==> src/rtl/mem_arbiter_l1_pkg.sv <==
// Shared types and constants for the L1 memory-port arbiter.
// Contents: FSM state enum, grant enum, line-offset width and line-align mask.
// Used by mem_arbiter_l1 and rr_arb2 via import mem_arb_pkg::*.
package mem_arb_pkg;

   typedef enum logic [1:0] {
      IDLE = 2'd0,
      WAIT = 2'd1,
      DONE = 2'd2
   } state_e;

   typedef enum logic {
      GNT_I = 1'b0,
      GNT_D = 1'b1
   } grant_e;

   // 32-byte lines: the low LINE_OFF_W address bits select a byte within the line
   localparam int LINE_OFF_W = 5;

   // AND with a byte address to get the line base; slice to the address width in use
   localparam logic [63:0] LINE_ALIGN_MASK = ~((64'd1 << LINE_OFF_W) - 64'd1);

endpackage

==> src/rtl/mem_arbiter_l1_if.sv <==
// Bundle of the icache, dcache and main-memory handshake/bus signals around the arbiter.
// master: arbiter view (takes cache requests and memory responses, drives the rest).
// slave : environment view (caches plus memory model/controller).
interface mem_arbiter_l1_if #(
   parameter int ADDR_W = 32,
   parameter int LINE_W = 256
);

   // icache side
   logic              i_req;
   logic [ADDR_W-1:0] i_addr;
   logic              i_valid;
   logic [LINE_W-1:0] i_data;

   // dcache side
   logic              d_req;
   logic              d_we;
   logic [ADDR_W-1:0] d_addr;
   logic [LINE_W-1:0] d_wdata;
   logic              d_valid;
   logic [LINE_W-1:0] d_rdata;

   // main-memory side
   logic              mem_req;
   logic              mem_we;
   logic [ADDR_W-1:0] mem_address;
   logic [LINE_W-1:0] mem_wdata;
   logic [LINE_W-1:0] mem_rdata;
   logic              mem_valid;

   modport master (
      input  i_req, i_addr,
      input  d_req, d_we, d_addr, d_wdata,
      input  mem_rdata, mem_valid,
      output i_valid, i_data,
      output d_valid, d_rdata,
      output mem_req, mem_we, mem_address, mem_wdata
   );

   modport slave (
      output i_req, i_addr,
      output d_req, d_we, d_addr, d_wdata,
      output mem_rdata, mem_valid,
      input  i_valid, i_data,
      input  d_valid, d_rdata,
      input  mem_req, mem_we, mem_address, mem_wdata
   );

endinterface

==> src/rtl/mem_arbiter_l1_rr_arb2.sv <==
// Combinational two-way round-robin pick between icache and dcache requests.
// Ports: i_req, d_req, last_grant in; any_req (someone is asking) and winner out.
// Zero latency; a lone requester always wins, a tie goes to the side not granted last.
module rr_arb2
   import mem_arb_pkg::*;
(
   input  logic   i_req,
   input  logic   d_req,
   input  grant_e last_grant,
   output logic   any_req,
   output grant_e winner
);

   always_comb begin
      any_req = i_req | d_req;
      winner  = GNT_I;
      if (i_req && d_req) begin
         winner = (last_grant == GNT_I) ? GNT_D : GNT_I;
      end else if (d_req) begin
         winner = GNT_D;
      end
   end

endmodule

==> src/rtl/mem_arbiter_l1.sv <==
// Shares one line-wide main-memory port between the L1 icache and dcache, one transaction at a time.
// Ports: clk, rst (async, active-high); bus (mem_arbiter_l1_if.master); busy; timeout_err.
// Latency: mem_req 1 cycle after a request is seen, cache valid 1 cycle after mem_valid; DONE blocks 1 cycle.
// Optional: define MEM_ARB_TIMEOUT_EN to abort a WAIT that lasts TIMEOUT_CYCLES cycles.
module mem_arbiter_l1
   import mem_arb_pkg::*;
#(
   parameter int ADDR_W         = 32,
   parameter int LINE_W         = 256,
   parameter int TIMEOUT_CYCLES = 64
) (
   input  logic             clk,
   input  logic             rst,
   mem_arbiter_l1_if.master bus,
   output logic             busy,
   output logic             timeout_err
);

   localparam logic [ADDR_W-1:0] ADDR_MASK = LINE_ALIGN_MASK[ADDR_W-1:0];

   // the timeout compare below counts to TIMEOUT_CYCLES-1
   if (TIMEOUT_CYCLES < 1) begin : g_bad_timeout
      $error("mem_arbiter_l1: TIMEOUT_CYCLES must be at least 1");
   end

   state_e            state, state_n;
   // last_grant is written at grant time, so during WAIT/DONE it is also the current owner
   grant_e            last_grant, last_grant_n;
   grant_e            pick;
   logic              pick_vld;

   logic              mem_req_n;
   logic              mem_we_n;
   logic [ADDR_W-1:0] mem_address_n;
   logic [LINE_W-1:0] mem_wdata_n;
   logic              i_valid_n;
   logic [LINE_W-1:0] i_data_n;
   logic              d_valid_n;
   logic [LINE_W-1:0] d_rdata_n;

`ifdef MEM_ARB_TIMEOUT_EN
   localparam int CNT_W = $clog2(TIMEOUT_CYCLES + 1);
   logic [CNT_W-1:0]  wait_cnt, wait_cnt_n;
   logic              timeout_n;
`endif

   rr_arb2 u_rr_arb2 (
      .i_req      (bus.i_req),
      .d_req      (bus.d_req),
      .last_grant (last_grant),
      .any_req    (pick_vld),
      .winner     (pick)
   );

   assign busy = (state != IDLE);

   // next-state and next-output logic; every register holds unless told otherwise
   always_comb begin
      state_n       = state;
      last_grant_n  = last_grant;
      mem_req_n     = bus.mem_req;
      mem_we_n      = bus.mem_we;
      mem_address_n = bus.mem_address;
      mem_wdata_n   = bus.mem_wdata;
      i_valid_n     = 1'b0;
      i_data_n      = bus.i_data;
      d_valid_n     = 1'b0;
      d_rdata_n     = bus.d_rdata;
`ifdef MEM_ARB_TIMEOUT_EN
      wait_cnt_n    = wait_cnt;
      timeout_n     = 1'b0;
`endif

      case (state)
         IDLE: begin
            // mem_valid is ignored here: nothing is outstanding
            if (pick_vld) begin
               state_n      = WAIT;
               last_grant_n = pick;
               mem_req_n    = 1'b1;
`ifdef MEM_ARB_TIMEOUT_EN
               wait_cnt_n   = '0;
`endif
               if (pick == GNT_I) begin
                  mem_we_n      = 1'b0;
                  mem_address_n = bus.i_addr & ADDR_MASK;
                  mem_wdata_n   = '0;
               end else begin
                  mem_we_n      = bus.d_we;
                  mem_address_n = bus.d_addr & ADDR_MASK;
                  mem_wdata_n   = bus.d_wdata;
               end
            end
         end

         WAIT: begin
            // grant and address are latched; request-side changes have no effect here
            if (bus.mem_valid) begin
               state_n   = DONE;
               mem_req_n = 1'b0;
               mem_we_n  = 1'b0;
               if (last_grant == GNT_I) begin
                  i_valid_n = 1'b1;
                  i_data_n  = bus.mem_rdata;
               end else begin
                  d_valid_n = 1'b1;
                  // a write-back only gets an acknowledge; the read line is left alone
                  if (!bus.mem_we) begin
                     d_rdata_n = bus.mem_rdata;
                  end
               end
            end
`ifdef MEM_ARB_TIMEOUT_EN
            else if (wait_cnt == CNT_W'(TIMEOUT_CYCLES - 1)) begin
               // this is the last allowed WAIT cycle: abort with an all-zero line
               state_n   = DONE;
               mem_req_n = 1'b0;
               mem_we_n  = 1'b0;
               timeout_n = 1'b1;
               if (last_grant == GNT_I) begin
                  i_valid_n = 1'b1;
                  i_data_n  = '0;
               end else begin
                  d_valid_n = 1'b1;
                  d_rdata_n = '0;
               end
            end else begin
               wait_cnt_n = wait_cnt + 1'b1;
            end
`endif
         end

         DONE: begin
            // requests are not sampled here, giving the served cache a cycle to drop req
            state_n = IDLE;
         end

         default: begin
            state_n = IDLE;
         end
      endcase
   end

   always_ff @(posedge clk or posedge rst) begin
      if (rst) begin
         state           <= IDLE;
         last_grant      <= GNT_D;
         bus.mem_req     <= 1'b0;
         bus.mem_we      <= 1'b0;
         bus.mem_address <= '0;
         bus.mem_wdata   <= '0;
         bus.i_valid     <= 1'b0;
         bus.i_data      <= '0;
         bus.d_valid     <= 1'b0;
         bus.d_rdata     <= '0;
      end else begin
         state           <= state_n;
         last_grant      <= last_grant_n;
         bus.mem_req     <= mem_req_n;
         bus.mem_we      <= mem_we_n;
         bus.mem_address <= mem_address_n;
         bus.mem_wdata   <= mem_wdata_n;
         bus.i_valid     <= i_valid_n;
         bus.i_data      <= i_data_n;
         bus.d_valid     <= d_valid_n;
         bus.d_rdata     <= d_rdata_n;
      end
   end

`ifdef MEM_ARB_TIMEOUT_EN
   always_ff @(posedge clk or posedge rst) begin
      if (rst) begin
         wait_cnt    <= '0;
         timeout_err <= 1'b0;
      end else begin
         wait_cnt    <= wait_cnt_n;
         timeout_err <= timeout_n;
      end
   end
`else
   assign timeout_err = 1'b0;
`endif

endmodule
==> src/flat_wrapper.sv <==
// flat-port wrapper written by rule: the top's interface ports become plain ports
module mem_arbiter_l1_flat import mem_arb_pkg::*;
#(
   parameter int ADDR_W         = 32,
   parameter int LINE_W         = 256,
   parameter int TIMEOUT_CYCLES = 64
)
  (clk, rst, busy, timeout_err, bus_i_req, bus_i_addr, bus_d_req, bus_d_we, bus_d_addr, bus_d_wdata, bus_mem_rdata, bus_mem_valid, bus_i_valid, bus_i_data, bus_d_valid, bus_d_rdata, bus_mem_req, bus_mem_we, bus_mem_address, bus_mem_wdata);
  mem_arbiter_l1_if #(.ADDR_W(ADDR_W), .LINE_W(LINE_W)) bus_i ();
  input  logic clk;
  input  logic rst;
  output logic busy;
  output logic timeout_err;
  input wire logic [$bits(bus_i.i_req)-1:0] bus_i_req;
  input wire logic [$bits(bus_i.i_addr)-1:0] bus_i_addr;
  input wire logic [$bits(bus_i.d_req)-1:0] bus_d_req;
  input wire logic [$bits(bus_i.d_we)-1:0] bus_d_we;
  input wire logic [$bits(bus_i.d_addr)-1:0] bus_d_addr;
  input wire logic [$bits(bus_i.d_wdata)-1:0] bus_d_wdata;
  input wire logic [$bits(bus_i.mem_rdata)-1:0] bus_mem_rdata;
  input wire logic [$bits(bus_i.mem_valid)-1:0] bus_mem_valid;
  output wire logic [$bits(bus_i.i_valid)-1:0] bus_i_valid;
  output wire logic [$bits(bus_i.i_data)-1:0] bus_i_data;
  output wire logic [$bits(bus_i.d_valid)-1:0] bus_d_valid;
  output wire logic [$bits(bus_i.d_rdata)-1:0] bus_d_rdata;
  output wire logic [$bits(bus_i.mem_req)-1:0] bus_mem_req;
  output wire logic [$bits(bus_i.mem_we)-1:0] bus_mem_we;
  output wire logic [$bits(bus_i.mem_address)-1:0] bus_mem_address;
  output wire logic [$bits(bus_i.mem_wdata)-1:0] bus_mem_wdata;
  assign bus_i.i_req = bus_i_req;
  assign bus_i.i_addr = bus_i_addr;
  assign bus_i.d_req = bus_d_req;
  assign bus_i.d_we = bus_d_we;
  assign bus_i.d_addr = bus_d_addr;
  assign bus_i.d_wdata = bus_d_wdata;
  assign bus_i.mem_rdata = bus_mem_rdata;
  assign bus_i.mem_valid = bus_mem_valid;
  assign bus_i_valid = bus_i.i_valid;
  assign bus_i_data = bus_i.i_data;
  assign bus_d_valid = bus_i.d_valid;
  assign bus_d_rdata = bus_i.d_rdata;
  assign bus_mem_req = bus_i.mem_req;
  assign bus_mem_we = bus_i.mem_we;
  assign bus_mem_address = bus_i.mem_address;
  assign bus_mem_wdata = bus_i.mem_wdata;
  mem_arbiter_l1 #(.ADDR_W(ADDR_W), .LINE_W(LINE_W), .TIMEOUT_CYCLES(TIMEOUT_CYCLES)) u_core (.clk(clk), .rst(rst), .bus(bus_i), .busy(busy), .timeout_err(timeout_err));
endmodule
==> config.mk <==
export PLATFORM = ihp-sg13g2
export DESIGN_NAME = mem_arbiter_l1_flat
export DESIGN_NICKNAME = d
export VERILOG_FILES = /design/src/rtl/mem_arbiter_l1_pkg.sv /design/src/rtl/mem_arbiter_l1_if.sv /design/src/rtl/mem_arbiter_l1_rr_arb2.sv /design/src/rtl/mem_arbiter_l1.sv /design/src/flat_wrapper.sv
export SDC_FILE = /design/constraint.sdc
export NUM_CORES = 1
export LEC_CHECK = 0
export BUFFER_PORTS_ARGS = -buffer_cell sg13g2_buf_1
export CAP_MARGIN = 20
export CELL_PAD_IN_SITES_DETAIL_PLACEMENT = 0
export CELL_PAD_IN_SITES_GLOBAL_PLACEMENT = 1
export CORE_AREA = 18 18 453 456
export DETAILED_ROUTE_END_ITERATION = 10
export DIE_AREA = 0 0 471 474
export HOLD_SLACK_MARGIN = 0.05
export MAX_ROUTING_LAYER = Metal4
export PLACE_DENSITY_LB_ADDON = 0.1
export SETUP_SLACK_MARGIN = 0.15
export SKIP_LAST_GASP = 1
export SYNTH_ARGS = -nofsm -noshare
export SYNTH_HDL_FRONTEND = slang
export SYNTH_SLANG_ARGS = --single-unit
export TNS_END_PERCENT = 100
==> constraint.sdc <==
create_clock -name clk -period 18.6 [get_ports clk]
set_input_delay 1.86 -clock clk [delete_from_list [all_inputs] [get_ports clk]]
set_output_delay 1.86 -clock clk [all_outputs]
set_load 0.02 [all_outputs]
==> flow_summary.toml, run 1 <==
[yosys]
syn_avg_cell_area_um2 = 24.3
synthesis.area_um2 = 59400
synth-seq-cells = 802
synth_cells = 2448
ys_types = 23
ys_warn_count = 1
ys_seq_area_share_pct = 66.1

[global_routing]
grt_overflow = 0
grt_pass1_vias = 27500
grt_pass1_wl_um = 264000
gr-usage-all-layers_pct = 15.4
grt_max_degree = 17
antenna_found_initial = 12

[sta]
period_share_pct = 21.9
finalClockSkew_ps = 8.62
rsz0062_at_grt = "no"
finalSetupTns_ps = 0
maxSlewViolCount = 0
setup_viol = 0
drv_fanout = 1
period_needed_ps = 4070
worst_pin_slew_ps = 385
worst_slack_ps = 14530
max_freq_mhz = 246
slew_headroom_pct = 84.6
hold_viol_final = 0

[setup_path]
criticalPathCategory = "in -> async"
cp.arrival_ps = 4250
critPathLaunchType = "input pin"
worst_setup_path_end_kind = "asynchronous set/reset pin"
required_ps = 18780
rr_worst_depth = 9
cp_max_fo = 8

[pwr]
max-vdd-ir-drop_uv = 1370
leakage_nw = 7530
p_per_area_nw_per_um2 = 100

[final_layout]
layout.cells.most_common_list = "1787 x buf_1, 802 x dfrbpq_1, 512 x mux2_1, 288 x inv_1, 286 x o21ai_1"
final_common_cell = "buf_1"
area_growth_pct = 27.2
drive_gt1_share_pct = 3.24
nNetsFinal = 4736

[clock_tree]
worstSkewPairLatency_ps = 360
cts_hold_buf = 0
clkTransAtPathRegs_ps = 20
cts_setup_buffers = 0
cts_tree = "built"
cts_max_level = 4
cts_buffer_depth = 3
cts_root_buf = "buf_16"
clock_sinks = 802
cts_buffers = 118
cts_resized = 0

[hold_path]
holdPathStages = 2
hold_path_class = "reg -> reg"

[placement]
pre_cts_ws_ps = 14010
dpl.hpwl_um = 171000
gp_congestion = 0.782
io_buffers = 1371

[routing]
wl_per_cell_um = 47.8
drtAntennaViolNets = 0
viasPerCell = 6.09
drt_iter0_drc = 1516
first_pass_iters = 5
wl_um = 199000
via_count = 25400
drc = 0

[floorplanning]
start_util_pct = 31.5
placeableCoreArea_um2 = 189000
die_w_um = 471
io_pins = 1388
die_area_um2 = 223000
tap_cells = 0
num_rows = 115
die_h_um = 474

[job]
cap_violations = 0

[status]
failed_checks = "max-fanout violations"
outcome = "finished, violations left"
-- Yosys cell counts (all sizes together) --
cell type | number | share of area [%]
o21ai | 286 | 4.4
nand3b | 1 | 0.021
nor2 | 5 | 0.079
mux2 | 512 | 16
and2 | 27 | 0.41
nor3 | 2 | 0.043
dfrbpq | 802 | 66
a221oi | 27 | 0.66
nor2b | 1 | 0.015
nand4 | 257 | 4.7
a22oi | 27 | 0.49
buf | 206 | 4.7
a21oi | 1 | 0.015
inv | 289 | 2.7
nand2b | 3 | 0.046
tielo | 1 | 0.012
a21o | 1 | 0.021
-- area by class of cell --
cell class              instances  area (um2)
clock buffers                 130        5900
flip-flops and latches        802       39300
fillers                     11500      113000
repair buffers               1787       13000
tie cells                       6        43.5
inverters                     289        1570
multi-input cells            1150       15800
diodes                          8        43.5
-- sequential cells by signal, indices dropped and copies added, names as in the netlist --
name / flops
u_core.bus.i_data: 256
u_core.bus.mem_address: 27
u_core.last_grant: 1
u_core.state: 2
u_core.bus.mem_wdata: 256
u_core.bus.i_valid: 1
u_core.bus.mem_we: 1
u_core.bus.mem_req: 1
u_core.bus.d_valid: 1
u_core.bus.d_rdata: 256
-- cell families (layout without fill, tap and decap cells) --
group / Yosys count / count (layout) / synth area share [%]
buf+inv: 495 / 2206 / 7.33
compound gates: 342 / 342 / 5.56
flops: 802 / 802 / 66.1
mux: 512 / 512 / 15.6
simple gates: 296 / 296 / 5.33
other cells: 1 / 14 / 0.0122
-- metrics by stage --
stage | std cells | hold WS, ps | instance area [um2] | power (mW) | utilization (%)
after floorplan | 2453 | 296 | 59400 | 5.25 | -
after global placement | 4034 | 285 | 69600 | 6.06 | 36.9
after detailed placement | 4034 | 287 | 69600 | 6.06 | 36.9
after CTS | 4164 | 295 | 75500 | 7.61 | 40.0
after global routing | 4172 | 302 | 75600 | 7.88 | 40.0
final | 4172 | 292 | 75600 | 7.57 | 40.0
-- layer usage --
| layer | global-route usage (%) | routed length (um) | up-vias |
|---|---|---|---|
| Metal5 | - | 0 | - |
| Metal4 | 0.0618 | 3900 | 0 |
| Metal3 | 19.6 | 97600 | 389 |
| Metal2 | 25.4 | 98000 | 12400 |
| Metal1 | - | - | 12700 |
-- worst paths after layout --
kind | start | end | slack, ps
min | u_core.bus.mem_wdata[212] | u_core.bus.mem_wdata[212] | 290
min reg2reg | u_core.bus.mem_wdata[212] | u_core.bus.mem_wdata[212] | 290
max in group clk | bus_mem_valid | u_core.bus.d_rdata[198] | 14550
max reg2reg | u_core.state[0] | u_core.bus.d_rdata[198] | 15900
min in group asynchronous | rst | u_core.bus.i_data[59] | 1800
max | rst | u_core.bus.mem_wdata[215] | 14530
-- report_power, final --
part,internal [mW],switching [mW]
Sequential,3.53,0.280
Clock,1.01,0.537
Combinational,0.788,1.41
-- worst max-delay path, stage by stage --
cell and delay, ps:
buf_1 50, inv_1 120, buf_1 310, buf_1 260, buf_1 220, buf_1 260
buf_1 220, buf_1 200, buf_1 220, buf_1 250, buf_1 260
Note: power is estimated with default switching activity, not from simulation.
==> run 2, diff against run 1 <==
--- a/config.mk
+++ b/config.mk
@@ -5,6 +5,7 @@
 export SDC_FILE = /design/constraint.sdc
 export NUM_CORES = 1
 export LEC_CHECK = 0
+export ABC_AREA = 1
 export BUFFER_PORTS_ARGS = -buffer_cell sg13g2_buf_1
 export CAP_MARGIN = 20
 export CELL_PAD_IN_SITES_DETAIL_PLACEMENT = 0
==> constraint.sdc (replaced) <==
create_clock -name clk -period 3.3 [get_ports clk]
set_input_delay 0.33 -clock clk [delete_from_list [all_inputs] [get_ports clk]]
set_output_delay 0.33 -clock clk [all_outputs]
set_load 0.02 [all_outputs]
==> run 2 against run 1 <==
  * The flow still finishes with violations (max-fanout violations)
  * Sequential share of layout area is 4.4 points lower
  * Sequential power grew to 5.5 times the previous value
  * Critical path depth fell by 1
  * Cell count grew 34%
  * Power rose to 5.5 times the previous value
  * Die area unchanged
  * Setup slack got worse by 13000 ps
  * Worst hold slack worse by 140 ps
  * Utilization grew 3.7 points
  * Synthesized area increased by 4.6%
  * Via count grew 22%
  * Critical path type is now in -> reg
==> flow_summary.toml, run 2 <==
[sta]
period_needed_ps = 2100
finalSetupTns_ps = 0
hold_viol_final = 0
worst_slack_ps = 1200
slew_headroom_pct = 79.0
worst_pin_slew_ps = 527
max_freq_mhz = 477
holdWs_ps = 147
drv_fanout = 1
period_share_pct = 63.5
setup_viol = 0
maxSlewViolCount = 0
rsz0062_at_grt = "no"
finalClockSkew_ps = 13.0

[setup_path]
critPathMaxStageDelay_ps = 380
cp_max_fo = 8
cpMostUsedCell = "buf_1"
path_cells = "dlygate4sd3_1 > buf_1 > nand3_1 > nor2_2 > buf_4 > buf_1 > buf_2 > buf_1 > nand3_1 > nand2_1"
critPathLaunchType = "input pin"
cp.arrival_ps = 2340
ff2ff_setup_slack_ps = 1440
path_buf_inv = 6
worst_setup_path_end_kind = "flop"
cpLargestDelayFamily = "buffers and inverters"
criticalPathCategory = "in -> reg"
required_ps = 3540
slowest_stage = "dlygate4sd3_1"

[global_routing]
grt_pass1_vias = 32900
gr-usage-all-layers_pct = 16.7
antenna_found_initial = 4
grt_max_degree = 17
grt_pass1_wl_um = 293000
grt_overflow = 0

[floorplanning]
die_h_um = 474
placeableCoreArea_um2 = 189000
num_rows = 115
die_w_um = 471
tap_cells = 0
start_util_pct = 32.9
io_pins = 1388
die_area_um2 = 223000

[routing]
wl_metal2_um = 104000
drt_iter0_drc = 1739
dr_wl_metal4_um = 5690
drtAntennaViolNets = 0
wl_per_cell_um = 38.5
first_pass_iters = 5
drc = 0
wl_um = 216000
viasPerCell = 5.54
dr_wl_metal3_um = 106000
via_count = 31000

[yosys]
ys_warn_count = 1
synth_top_cells_by_area = "dfrbpq_1 63%, nand2_1 13%, o21ai_1 7.5%"
yosys-top-cells-count = "1108 x nand2_1, 802 x dfrbpq_1, 571 x inv_1"
synthesis.area_um2 = 62100
synth_top_area_share_pct = 63.2
yosysMostFrequentCell = "nand2_1"
syn_avg_cell_area_um2 = 17.5
ys_types = 19
synth_cells = 3550
synth_top_cell_by_area = "dfrbpq_1"
synth_ff_type = "dfrbpq_1"
synth-seq-cells = 802
ys_seq_area_share_pct = 63.2

[clock_tree]
cts_buffers = 118
cts_max_level = 4
cts_buffer_depth = 3
cts_resized = 0
clkTransAtPathRegs_ps = 20
cts_root_buf = "buf_16"
cts_tree = "built"
clock_sinks = 802
worstSkewPairLatency_ps = 370

[final_layout]
drive_gt1_share_pct = 2.98
area_growth_pct = 32.9
fillCellCount = 11700
largestRegisters = "u_core.bus.d_rdata (256), u_core.bus.i_data (256), u_core.bus.mem_wdata (256)"
layout.cells.most_common_list = "1802 x buf_1, 1108 x nand2_1, 802 x dfrbpq_1, 570 x inv_1, 513 x o21ai_1"
nNetsFinal = 6176
final_common_cell = "buf_1"
fin_util_pct = 43.7

[placement]
io_buffers = 1371
pre_cts_ws_ps = 1140
gp_congestion = 0.786
dpl.hpwl_um = 182000

[pwr]
power_mw = 41.3
p_per_area_nw_per_um2 = 500
leakage_nw = 7120
max-vdd-ir-drop_uv = 14500

[status]
outcome = "finished, violations left"
failed_checks = "max-fanout violations"

[job]
cap_violations = 0

[hold_path]
hold_path_class = "in -> reg"
-- run 2: cell types whose count changed in the layout (fill, tap and decap cells not counted), moves of 21 or more --
cell           change
a221oi_1          -27
a22oi_1           -27
and2_1            -27
buf_2             +21
dlygate4sd3_1    +319
inv_1            +282
mux2_1           -512
nand2_1         +1108
nand3_1          +313
nand4_1          -256
o21ai_1          +227
-- run 2: routing by layer --
metal   vias up  GRT usage, %  part of all wire, %
Metal4        0         0.195                  2.6
Metal1    15700             -                    -
Metal5        -             -                    0
Metal3      475          21.5                   49
Metal2    14800          27.1                   48
-- run 2: final timing paths --
| path | from | endpoint | depth (start not counted) |
|---|---|---|---|
| min in group asynchronous | rst | u_core.bus.mem_wdata[222] | 2 |
| worst max register to register | u_core.last_grant | u_core.bus.mem_wdata[34] | 8 |
| max in group asynchronous | rst | u_core.bus.mem_wdata[79] | 7 |
| worst max-delay path | bus_mem_valid | u_core.bus.d_rdata[2] | 10 |
| worst min-delay path | bus_d_wdata[9] | u_core.bus.mem_wdata[9] | 3 |
| worst min register to register | u_core.bus.d_rdata[150] | u_core.bus.d_rdata[150] | 2 |
-- run 2: cells by family after synthesis --
family	after synthesis	share of synthesized area [%]
AND/OR/NAND/NOR	1429	17.6
buffers and inverters	803	11.6
flip-flops	802	63.2
AO/OA/AOI/OAI	515	7.53
other	1	0.0117
-- run 2: worst register-to-register path: cells and delay by family (launching register included) --
kind            cells  stage delay, ps
compound gates      1             130
simple gates        2             540
buf+inv             5             840
flops               1             210
-- run 2: timing repair --
action | 4_1_cts | 5_1_grt
hold buffers | 279 | 40
setup buffers | 0 | 0
endpoints found under the hold margin | 362 | 46
-- run 2: where the power goes --
| part | total [mW] | switching, mW | internal, mW |
|---|---|---|---|
| registers | 21.0 | 1.52 | 19.4 |
| clock network | 8.78 | 3.06 | 5.71 |
| logic | 11.5 | 8.23 | 3.28 |
-- run 2: cell type report --
cell class                      instances  area (um2)  share of cell area (%)
Timing Repair Buffer                 2145       18500                    22.4
Multi-Input combinational cell       1944       15600                    18.9
Sequential cell                       802       39300                    47.6
Inverter                              577        3170                    3.84
Tie cell                                6        43.5                  0.0527
Clock buffer                          130        5900                    7.14
Antenna cell                            2        10.9                  0.0132
-- run 2: stage by stage --
stage,area [um2],cells
2_1_floorplan,62200,3555
3_3_place_gp,71500,5155
3_5_place_dp,71500,5155
4_1_cts,81900,5564
5_1_grt,82600,5606
6_report,82600,5606
==> run 3, diff against run 2 <==
==> constraint.sdc (replaced) <==
create_clock -name clk -period 1.7 [get_ports clk]
set_input_delay 0.17 -clock clk [delete_from_list [all_inputs] [get_ports clk]]
set_output_delay 0.17 -clock clk [all_outputs]
set_load 0.02 [all_outputs]
==> run 3 against run 2 <==
  * The run still ends with max-fanout violations unresolved
  * Register-to-register slack worse by 1200 ps
  * Global-route usage is 0.28 points higher
  * Clock skew is 0.85 ps higher
  * First-iteration DRC count is 13% higher
  * Clock power is 94% higher
  * Cell count is 6.2% higher
  * Flip-flop and latch count stayed put
  * Combinational power is 100% higher
  * Largest cell class unchanged
==> flow_summary.toml, run 3 (synthesized netlist as in run 2, its figures left out) <==
[final_layout]
layout.cells.most_common_list = "1837 x buf_1, 1107 x nand2_1, 802 x dfrbpq_1, 570 x inv_1, 568 x dlygate4sd3_1"
drive_gt1_share_pct = 3.83
final_common_cell = "buf_1"
instances_no_fill = 5953
final_cell_area_um2 = 87900
fillCellCount = 11400
area_growth_pct = 41.5
nNetsFinal = 6520
largestRegisters = "u_core.bus.d_rdata (256), u_core.bus.i_data (256), u_core.bus.mem_wdata (256)"

[setup_path]
criticalPathCategory = "in -> reg"
cpLargestDelayFamily = "buffers and inverters"
regToRegStartpoint = "u_core.last_grant"
critPathMaxStageDelay_ps = 380
path_cells = "dlygate4sd3_1 > buf_1 > nand3_1 > nor2_2 > buf_8 > buf_4 > buf_4 > buf_1 > nand3_1 > nand2_1"
critPathLaunchType = "input pin"
worst_setup_path_end_kind = "flop"
required_ps = 1940
cp_max_fo = 8
worstReg2RegEnd = "u_core.bus.mem_address[10]"
ff2ff_setup_slack_ps = 250
path_buf_inv = 6
rr_worst_depth = 8
slowest_stage = "dlygate4sd3_1"
cp.arrival_ps = 1720

[routing]
via_count = 32400
dr_wl_metal4_um = 6500
dr_wl_metal3_um = 107000
first_pass_iters = 5
drtAntennaViolNets = 0
wl_metal2_um = 106000
wl_per_cell_um = 36.9
wl_um = 219000
drt_iter0_drc = 1963
viasPerCell = 5.44
drc = 0

[hold_path]
min_delay_worst_endpoint = "u_core.bus.mem_req"
hold_start = "bus_d_req"
hold_path_class = "in -> reg"
holdPathStages = 4

[sta]
period_needed_ps = 1480
worst_pin_slew_ps = 278
finalSetupTns_ps = 0
rsz0062_at_grt = "yes"
slew_headroom_pct = 88.9
drv_fanout = 1
finalClockSkew_ps = 13.9
hold_viol_final = 0
period_share_pct = 87.0
max_freq_mhz = 676
maxSlewViolCount = 0
setup_viol = 0

[floorplanning]
tap_cells = 0
die_w_um = 471
die_area_um2 = 223000
die_h_um = 474
placeableCoreArea_um2 = 189000
start_util_pct = 32.9
num_rows = 115
io_pins = 1388

[global_routing]
gr-usage-all-layers_pct = 17.0
grt_max_degree = 17
grt_overflow = 0
grt_pass1_vias = 34300
antenna_found_initial = 4
grt_pass1_wl_um = 300000

[placement]
gp_congestion = 0.784
placed_cells = 5250
io_buffers = 1371
dpl.hpwl_um = 184000
place_area_um2 = 72700

[clock_tree]
clkTransAtPathRegs_ps = 20
cts_buffers = 118
cts_tree = "built"
cts_root_buf = "buf_16"
cts_buffer_depth = 3
cts_max_level = 4
clock_sinks = 802
worstSkewPairLatency_ps = 370

[pwr]
p_per_area_nw_per_um2 = 922
power_mw = 81.1
leakage_nw = 6880
max-vdd-ir-drop_uv = 22000

[job]
cap_violations = 0

[status]
outcome = "finished, violations left"
failed_checks = "max-fanout violations"
-- run 3: repair_timing --
action	in CTS	in global routing
setup buffers	0	1
hold buffers	568	0
endpoints found under the setup margin	50	18
endpoints found under the hold margin	797	0
gates resized for setup	4	2
-- run 3: metrics by stage --
step | utilization (%) | setup slack [ps] | hold WS, ps
2_1_floorplan | - | 435 | 251
3_3_place_gp | 38.5 | 210 | 273
3_5_place_dp | 38.5 | -153 | 276
4_1_cts | 46.5 | 167 | 72.5
5_1_grt | 46.5 | 114 | 92.4
6_report | 46.6 | 221 | 170
-- run 3: area by class of cell --
class                   count  area (um2)  area share [%]
inverters                 577        3180            3.62
clock buffers             130        5900            6.71
multi-input cells        1944       15600            17.8
diodes                      5        27.2          0.0310
tie cells                   6        43.5          0.0495
repair buffers           2489       23800            27.1
flip-flops and latches    802       39300            44.7
-- run 3: tightest hold or removal path, stage by stage --
cell    delay (ps)
buf_1           70
nor2_1          80
nor2_2          90
a21o_1          90
-- run 3: routing by layer --
metal / global-route usage (%) / vias up / part of all wire, %
Metal5: - / - / 0
Metal4: 0.255 / 0 / 3.0
Metal3: 21.7 / 589 / 49
Metal2: 27.8 / 15400 / 48
Metal1: - / 16400 / -
-- run 3: how the worst max path moves through the flow --
stage,start,end,slack (ps),cells after the start
2_1_floorplan,rst,u_core.bus.d_rdata[0],440,1
3_3_place_gp,bus_mem_valid,u_core.bus.i_data[102],210,10
3_5_place_dp,bus_mem_valid,u_core.bus.d_rdata[240],-150,10
4_1_cts,u_core.last_grant,u_core.bus.mem_address[10],170,9
5_1_grt,u_core.last_grant,u_core.bus.mem_address[10],110,8
6_report,bus_mem_valid,u_core.bus.d_rdata[245],220,10
-- run 3: where the power goes --
group / internal, mW / total (mW) / switching [mW]
registers: 37.8 / 40.8 / 3.04
clock network: 11.1 / 17.0 / 5.91
logic: 7.10 / 23.3 / 16.2
total: 56.0 / 81.1 / 25.1
